$ cat src/rtl/dc_fu_line_fetch_ctrl.sv
// Fetch-unit line front end: turns one texture-line request into AXI4 INCR AR bursts and tracks R-last returns.
// Optional macro DC_FU_LINE_FETCH_4K_SPLIT_EN additionally clips each burst at the next 4 KiB boundary.
module dc_fu_line_fetch_ctrl #(
    parameter int LINE_NUMBER_WIDTH     = 11,
    parameter int AXI_ARADDR_WIDTH      = 32,
    parameter int PIXELS_PER_LINE_WIDTH = 11,
    parameter int AXI_DATA_BYTES        = 8,
    parameter int BYTES_PER_PIXEL       = 4,
    parameter int MAX_BURST_LEN         = 16,
    parameter int MAX_OUTSTANDING       = 4
) (
    input  logic                             clk,
    input  logic                             rst,
    input  logic                             en,
    input  logic [LINE_NUMBER_WIDTH-1:0]     line_number,
    input  logic                             line_data_valid,
    output logic                             line_data_ready,
    input  logic [AXI_ARADDR_WIDTH-1:0]      frame_addr,
    input  logic [PIXELS_PER_LINE_WIDTH-1:0] pixels_per_line,
    output logic [AXI_ARADDR_WIDTH-1:0]      m_axi_araddr,
    output logic [7:0]                       m_axi_arlen,
    output logic [2:0]                       m_axi_arsize,
    output logic [1:0]                       m_axi_arburst,
    output logic                             m_axi_arvalid,
    input  logic                             m_axi_arready,
    input  logic                             m_axi_rvalid,
    input  logic                             m_axi_rready,
    input  logic                             m_axi_rlast,
    output logic                             line_busy,
    output logic                             line_done
);
    localparam int AW = AXI_ARADDR_WIDTH;
    localparam int LB = $clog2(AXI_DATA_BYTES);
    localparam int RW = PIXELS_PER_LINE_WIDTH + $clog2(BYTES_PER_PIXEL) + 1;
    localparam int BW = RW + LB;
    localparam int OW = $clog2(MAX_OUTSTANDING + 1);

    typedef enum logic [1:0] {S_IDLE, S_CALC, S_ISSUE, S_DRAIN} state_e;

    state_e                           state_q, state_d;
    logic [LINE_NUMBER_WIDTH-1:0]     line_q, line_d;
    logic [AW-1:0]                    frame_q, frame_d;
    logic [PIXELS_PER_LINE_WIDTH-1:0] ppl_q, ppl_d;
    logic [AW-1:0]                    addr_q, addr_d;
    logic [RW-1:0]                    rem_q, rem_d;
    logic [OW-1:0]                    outst_q, outst_d;
    logic                             arvalid_q, arvalid_d;
    logic [7:0]                       arlen_q, arlen_d;

    logic          ar_fire, r_fire;
    logic [BW-1:0] bytes_w;
    logic [RW-1:0] stride_w;
    logic [31:0]   burst_w;
`ifdef DC_FU_LINE_FETCH_4K_SPLIT_EN
    logic [31:0]   to4k_w;
`endif

    assign ar_fire  = arvalid_q & m_axi_arready;
    assign r_fire   = m_axi_rvalid & m_axi_rready & m_axi_rlast;
    assign bytes_w  = BW'(ppl_q) * BW'(BYTES_PER_PIXEL) + BW'(AXI_DATA_BYTES - 1);
    assign stride_w = RW'(bytes_w >> LB);

    always_ff @(posedge clk or posedge rst) begin
        if (rst) state_q <= S_IDLE;
        else     state_q <= state_d;
    end

    always_comb begin
        state_d = state_q;
        if (en) begin
            case (state_q)
                S_IDLE:  if (line_data_valid) state_d = S_CALC;
                S_CALC:  state_d = (stride_w == '0) ? S_DRAIN : S_ISSUE;
                S_ISSUE: if (rem_d == '0) state_d = S_DRAIN;
                S_DRAIN: if (outst_q == '0) state_d = S_IDLE;
                default: state_d = S_IDLE;
            endcase
        end
    end

    always_comb begin
        line_data_ready = (state_q == S_IDLE) && !rst;
        line_busy       = (state_q != S_IDLE);
        line_done       = (state_q == S_DRAIN) && (outst_q == '0) && en;
    end

    always_comb begin
        line_d    = line_q;
        frame_d   = frame_q;
        ppl_d     = ppl_q;
        addr_d    = addr_q;
        rem_d     = rem_q;
        outst_d   = outst_q;
        arvalid_d = arvalid_q & ~m_axi_arready;
        arlen_d   = arlen_q;
        burst_w   = '0;

        if (state_q == S_IDLE && line_data_valid && en) begin
            line_d  = line_number;
            frame_d = frame_addr;
            ppl_d   = pixels_per_line;
        end
        if (state_q == S_CALC && en) begin
            addr_d = (frame_q & ~AW'(AXI_DATA_BYTES - 1))
                   + ((AW'(line_q) * AW'(stride_w)) << LB);
            rem_d  = stride_w;
        end
        // AR/R bookkeeping runs regardless of en so in-flight handshakes are never lost
        if (ar_fire) begin
            addr_d = addr_q + ((AW'(arlen_q) + AW'(1)) << LB);
            rem_d  = rem_q - (RW'(arlen_q) + RW'(1));
        end
        if (ar_fire && !r_fire)
            outst_d = outst_q + OW'(1);
        else if (!ar_fire && r_fire && outst_q != '0)
            outst_d = outst_q - OW'(1);

        burst_w = (32'(rem_d) < 32'(MAX_BURST_LEN)) ? 32'(rem_d) : 32'(MAX_BURST_LEN);
`ifdef DC_FU_LINE_FETCH_4K_SPLIT_EN
        to4k_w = (32'd4096 - {20'd0, addr_d[11:0]}) >> LB;
        if (to4k_w < burst_w) burst_w = to4k_w;
`endif
        // Burst parameters are registered together with arvalid and frozen until arready
        if (!arvalid_d && en && state_q == S_ISSUE && rem_d != '0
            && outst_d < OW'(MAX_OUTSTANDING)) begin
            arvalid_d = 1'b1;
            arlen_d   = 8'(burst_w - 32'd1);
        end
    end

    always_ff @(posedge clk or posedge rst) begin
        if (rst) begin
            line_q    <= '0;
            frame_q   <= '0;
            ppl_q     <= '0;
            addr_q    <= '0;
            rem_q     <= '0;
            outst_q   <= '0;
            arvalid_q <= 1'b0;
            arlen_q   <= '0;
        end else begin
            line_q    <= line_d;
            frame_q   <= frame_d;
            ppl_q     <= ppl_d;
            addr_q    <= addr_d;
            rem_q     <= rem_d;
            outst_q   <= outst_d;
            arvalid_q <= arvalid_d;
            arlen_q   <= arlen_d;
        end
    end

    assign m_axi_araddr  = addr_q;
    assign m_axi_arlen   = arlen_q;
    assign m_axi_arvalid = arvalid_q;
    assign m_axi_arsize  = 3'(LB);
    assign m_axi_arburst = 2'b01;
endmodule

$ cat config.mk
export PLATFORM = ihp-sg13g2
export DESIGN_NAME = dc_fu_line_fetch_ctrl
export DESIGN_NICKNAME = d
export VERILOG_FILES = /design/src/rtl/dc_fu_line_fetch_ctrl.sv
export SDC_FILE = /design/constraint.sdc
export NUM_CORES = 1
export LEC_CHECK = 0
export BUFFER_PORTS_ARGS = -buffer_cell sg13g2_buf_2
export CORE_UTILIZATION = 60
export DETAILED_ROUTE_END_ITERATION = 16
export GPL_ROUTABILITY_DRIVEN = 0
export PLACE_DENSITY = 0.79
export SYNTH_ARGS = -nofsm -noshare
export SYNTH_HDL_FRONTEND = slang
export SYNTH_SLANG_ARGS = --single-unit
$ cat constraint.sdc
create_clock -name clk -period 6.6 [get_ports clk]
set_input_delay 0.66 -clock clk [delete_from_list [all_inputs] [get_ports clk]]
set_output_delay 0.66 -clock clk [all_outputs]
set_load 0.05 [all_outputs]
==> metrics.txt, run 1 <==
CP required 6.77 ns; Tcrit/Tclk final 0.926; RSZ-0062 raised after global routing no; worst hold path endpoint rem_q[9]; CTS tree done; crit path max fanout 8; filler cell count 2561; hold path depth 2; # diodes 0; crit path capture type register; CP delay by family, top simple AND/OR/NAND/NOR gates; # Taps 0; Synth area leaders dfrbpq_1, o21ai_1, xnor2_1, nand2_1, a21oi_1; Fmax achieved 0.164 GHz; Slew headroom 0.787; NumNets Final 2363; worst r2r src ppl_q[2]; max-fanout violation count 1; core area 45000 µm²; Setup TNS 0 ns; share of cells above drive strength 1 0.0642; clock latency at the later pin of the worst-skew pair 0.32 ns; Reg2Reg Depth 29; Yosys reg bits 105; outcome finished with violations; final wirelength 59.8 mm; r2r endpoint m_axi_araddr[31]; Yosys top cell area share 0.188; Num CTS Buffers 17; maxcap violations 0; Die Y 248 µm; Port Buf Inserts 99; failing checks fanout limit; most common flop cell mapped by yosys dfrbpq_1; DRT Pass-1 Iters 5; DRC 0; H-Tree Level Count 4; HP Class register to register; vias per cell 7.08; Worst path max stage delay 0.53 ns; GRT Util Overall 0.126; skew final 0.0242 ns; Initial Utilization 0.607; initial DRC count 1312; clock transition at the registers of the reported paths 0.03 ns; post-DP HPWL 48.1 mm; final slew viol count 0; cts hold-fix bufs 0; Synth-to-Final Area Change 0.0532%; Setup CP Type register to register; Hold Fails Final Rpt 0; num rows 56; largest net degree at the start of global routing 17; Root Driver buf_8; leading area contributor after synthesis dfrbpq_1; minimum clock period 6.11 ns; critical path startpoint category register; Synth Warn # 1; wire length on Metal4 4.89 mm; vias 16300; Final Setup Violations 0; CTS max path bufs 2; vias in the first global route 15100; Worst Path Arrival 6.28 ns; Critical path buffers and inverters 0; post-synthesis sequential area ratio 0.188; ANT nets after route 0; Netlist cell types 40; Post-Syn Instances 2327; min-delay src rem_q[9]; synthesized area per cell 11.7 µm²; Sink Count 105; Die W 248 µm; Post-Syn Area 27300 µm²; R2R setup slack 0.49 ns; wire length per cell 25.9 µm; Ports 111; total grt overflow 0; initial antenna violation count 0; DRT Metal2 WL 27.9 mm; die area 61700 µm²; Metal3 routed WL 26.9 mm; worst slew pin tran 0.534 ns; first-pass GRT wire length 94.9 mm; slowest CP cell xor2_1
[layer usage]
layer   part of all wire  GRT usage  vias up
Metal5            0.0018          0        -
Metal3              0.45      0.199      872
Metal4             0.082    0.00819       24
Metal2              0.47      0.309     7398
Metal1                 -          -     8038
[cell families (layout without fill, tap and decap cells)]
kind of cell	after synthesis	after routing	share of synthesized area
simple gates	956	956	0.321
compound gates	626	626	0.234
buf+inv	400	373	0.124
xor+xnor	195	195	0.104
flops	105	105	0.188
mux	43	43	0.0286
other cells	2	8	0.000532
[synth_stat cells, types with 10 or more instances]
master,n
a21o_1,53
a21oi_1,185
a221oi_1,69
a22oi_1,61
and2_1,59
and3_1,30
and4_1,23
buf_1,213
buf_2,71
buf_4,28
buf_8,11
dfrbpq_1,105
inv_1,73
mux2_1,43
nand2_1,243
nand2b_1,59
nand3_1,90
nand3b_1,26
nand4_1,60
nor2_1,166
nor2b_1,43
nor3_1,57
nor4_1,21
nor4_2,13
o21ai_1,253
or2_1,21
or3_1,22
or4_1,10
xnor2_1,149
xor2_1,46
[cell type report]
type	instances	area, µm²	area share
Multi-Input combinational cell	1820	18700	0.686
Sequential cell	105	5140	0.188
Timing Repair Buffer	275	2180	0.0796
Clock buffer	17	749	0.0274
Inverter	74	405	0.0148
Tie cell	8	58.1	0.00213
Clock inverter	7	38.1	0.00139
[stage by stage]
step	std cells	util	hold WS [ns]	worst slack, ns	instance area [µm²]
after detailed placement	2281	0.589	0.293	0.553	26500
after CTS	2305	0.607	0.308	0.513	27300
final	2306	0.607	0.311	0.489	27300
after floorplan	2333	-	0.274	1.86	27300
after global routing	2306	0.607	0.337	0.0123	27300
after global placement	2281	0.589	0.291	0.756	26500
[registers in the layout (all words and copies together) (netlist names)]
register and cells:
outst_q 3, m_axi_arvalid 1, state_q 2, frame_q 29, line_q 11, rem_q 14, m_axi_araddr 29, ppl_q 11
m_axi_arlen 5
[placed cells by master, fill, tap and decap left out, types with 16 or more instances in the layout]
cell,synthesis,layout
a21o_1,53,53
a21oi_1,185,185
a221oi_1,69,69
a22oi_1,61,61
and2_1,59,59
and3_1,30,30
and4_1,23,23
buf_1,213,176
buf_16,3,16
buf_2,71,99
dfrbpq_1,105,105
inv_1,73,80
mux2_1,43,43
nand2_1,243,243
nand2b_1,59,59
nand3_1,90,90
nand3b_1,26,26
nand4_1,60,60
nor2_1,166,166
nor2b_1,43,43
nor3_1,57,57
nor4_1,21,21
o21ai_1,253,253
or2_1,21,21
or3_1,22,22
xnor2_1,149,149
xor2_1,46,46
[what timing repair did]
| action | CTS | global route |
|---|---|---|
| setup buffers | 0 | 1 |
| endpoints found under the setup margin | 0 | 4 |
| gates resized for setup | 0 | 0 |
[worst min-delay path, stage by stage (launching register included)]
cell	delay, ns
dfrbpq_1	0.18
nand2_1	0.05
nand2_1	0.05
[worst max-delay path by stage]
stage             start          endpoint  depth (start not counted)
2_1_floorplan  ppl_q[3]  m_axi_araddr[27]                         38
3_3_place_gp   ppl_q[2]  m_axi_araddr[31]                         31
3_5_place_dp   ppl_q[2]  m_axi_araddr[31]                         31
4_1_cts        ppl_q[2]  m_axi_araddr[31]                         31
5_1_grt        ppl_q[2]  m_axi_araddr[31]                         31
6_report       ppl_q[2]  m_axi_araddr[31]                         29
Power of run 1 is left out: the tool's default activity adds up to more than one toggle a clock period on the data nets, which glitch-free logic cannot reach.
==> inputs of run 2 (changes only) <==
--- a/config.mk
+++ b/config.mk
@@ -7,9 +7,11 @@
 export LEC_CHECK = 0
 export BUFFER_PORTS_ARGS = -buffer_cell sg13g2_buf_2
 export CORE_UTILIZATION = 60
+export CTS_BUF_LIST = sg13g2_buf_4
 export DETAILED_ROUTE_END_ITERATION = 16
 export GPL_ROUTABILITY_DRIVEN = 0
 export PLACE_DENSITY = 0.79
 export SYNTH_ARGS = -nofsm -noshare
 export SYNTH_HDL_FRONTEND = slang
 export SYNTH_SLANG_ARGS = --single-unit
+export TNS_END_PERCENT = 1
==> run 2 against run 1 <==
The run still ends with fanout limit unresolved. First-iteration DRC count grew 4.7%. Final cell count increased by 0.17%. Clock skew decreased by 0.0074 ns. Register-to-register slack improved by 0.09 ns. Clock-buffer cell count is the same. Die area unchanged. Critical path type unchanged. Critical endpoint unchanged. Largest cell class unchanged.
==> metrics.txt, run 2 (same netlist as run 1, synthesis figures left out) <==
outcome finished with violations; failing checks fanout limit; ANT nets after route 0; vias per cell 7.04; num rows 56; filler cell count 2608; critical path startpoint category register; RSZ-0062 raised after global routing no; DRC 0; GRT Util Overall 0.125; cts hold-fix bufs 0; final wirelength 59.3 mm; initial antenna violation count 0; CP required 6.77 ns; NumNets Final 2367; share of cells above drive strength 1 0.0641; maxcap violations 0; worst slew pin tran 0.539 ns; DRT Metal2 WL 27.5 mm; Final Setup Violations 0; max-fanout violation count 1; Die Y 248 µm; Slew headroom 0.785; Root Driver buf_4; # diodes 0; fin util 0.596; CTS tree done; skew final 0.0168 ns; Synth-to-Final Area Change -1.68%; total grt overflow 0; crit path max fanout 8; Worst Path Arrival 6.19 ns; Hold Fails Final Rpt 0; commonest non-fill, non-tap cell in the layout o21ai_1; HP Class register to register; most frequent cells in the layout o21ai_1, nand2_1, a21oi_1, buf_1, nor2_1; Num CTS Buffers 17; minimum clock period 6.02 ns; initial DRC count 1374; Sink Count 105; crit path capture type register; worst hold margin 0.318 ns; vias in the first global route 15000; H-Tree Level Count 4; core area 45000 µm²; wire length on Metal4 4.89 mm; Ports 111; largest net degree at the start of global routing 17; FF/Latch Area 5140 µm²; Tcrit/Tclk final 0.912; Die W 248 µm; Setup TNS 0 ns; Worst path max stage delay 0.53 ns; # Taps 0; slowest CP cell xor2_1; DRT Pass-1 Iters 5; Fmax achieved 0.166 GHz; first-pass GRT wire length 94.4 mm; vias 16300; final slew viol count 0; clock latency at the later pin of the worst-skew pair 0.32 ns; post-DP HPWL 48.1 mm; clock transition at the registers of the reported paths 0.06 ns; CTS max path bufs 2; Metal3 routed WL 26.7 mm; wire length per cell 25.7 µm; Initial Utilization 0.607; Port Buf Inserts 99; Setup CP Type register to register; die area 61700 µm²; area of the multi-input gates 18700 µm²
## run 2: per-layer routing
metal   up-vias  share of wire  track usage
Metal5        -         0.0032            0
Metal4       21          0.082      0.00663
Metal3      871           0.45        0.199
Metal2     7325           0.46        0.307
Metal1     8044              -            -
## run 2: critical path: cells and delay by family (launching register included)
family	cells	cell delay, ns
XOR/XNOR	2	0.70
AND/OR/NAND/NOR	17	2.82
flip-flops	1	0.29
AO/OA/AOI/OAI	10	2.06
## run 2: final timing paths
check                      startpoint          endpoint  slack [ns]  depth (start not counted)
setup / recovery             ppl_q[2]  m_axi_araddr[31]        0.58                         29
hold / removal               rem_q[9]          rem_q[9]        0.32                          2
setup reg to reg             ppl_q[2]  m_axi_araddr[31]        0.58                         29
hold reg to reg              rem_q[9]          rem_q[9]        0.32                          2
max in group asynchronous         rst  m_axi_araddr[15]        4.73                          7
min in group asynchronous         rst        outst_q[1]        0.65                          2
## run 2: cell type report
type                       instances  share of cell area
tie                                8             0.00216
clock buffer                      17             0.00919
sequential                       105               0.192
inverter                          74              0.0151
timing repair buffer             279              0.0821
clock inverter                     7             0.00142
multi-input combinational       1820               0.698
## run 2: repair_timing
item / CTS / global route
endpoints found under the setup margin: 0 / 7
hold endpoints to repair: 0 / 0
setup buffers: 0 / 5
resized for setup: 0 / 0
## run 2: through the flow
stage | instances | cell area [µm²] | setup WS [ns]
after global placement | 2281 | 26500 | 0.756
after floorplan | 2333 | 27300 | 1.86
after global routing | 2310 | 26800 | 0.0149
after detailed placement | 2281 | 26500 | 0.553
final | 2310 | 26800 | 0.581
after CTS | 2305 | 26800 | 0.513
Power of run 2 is left out for the same reason.
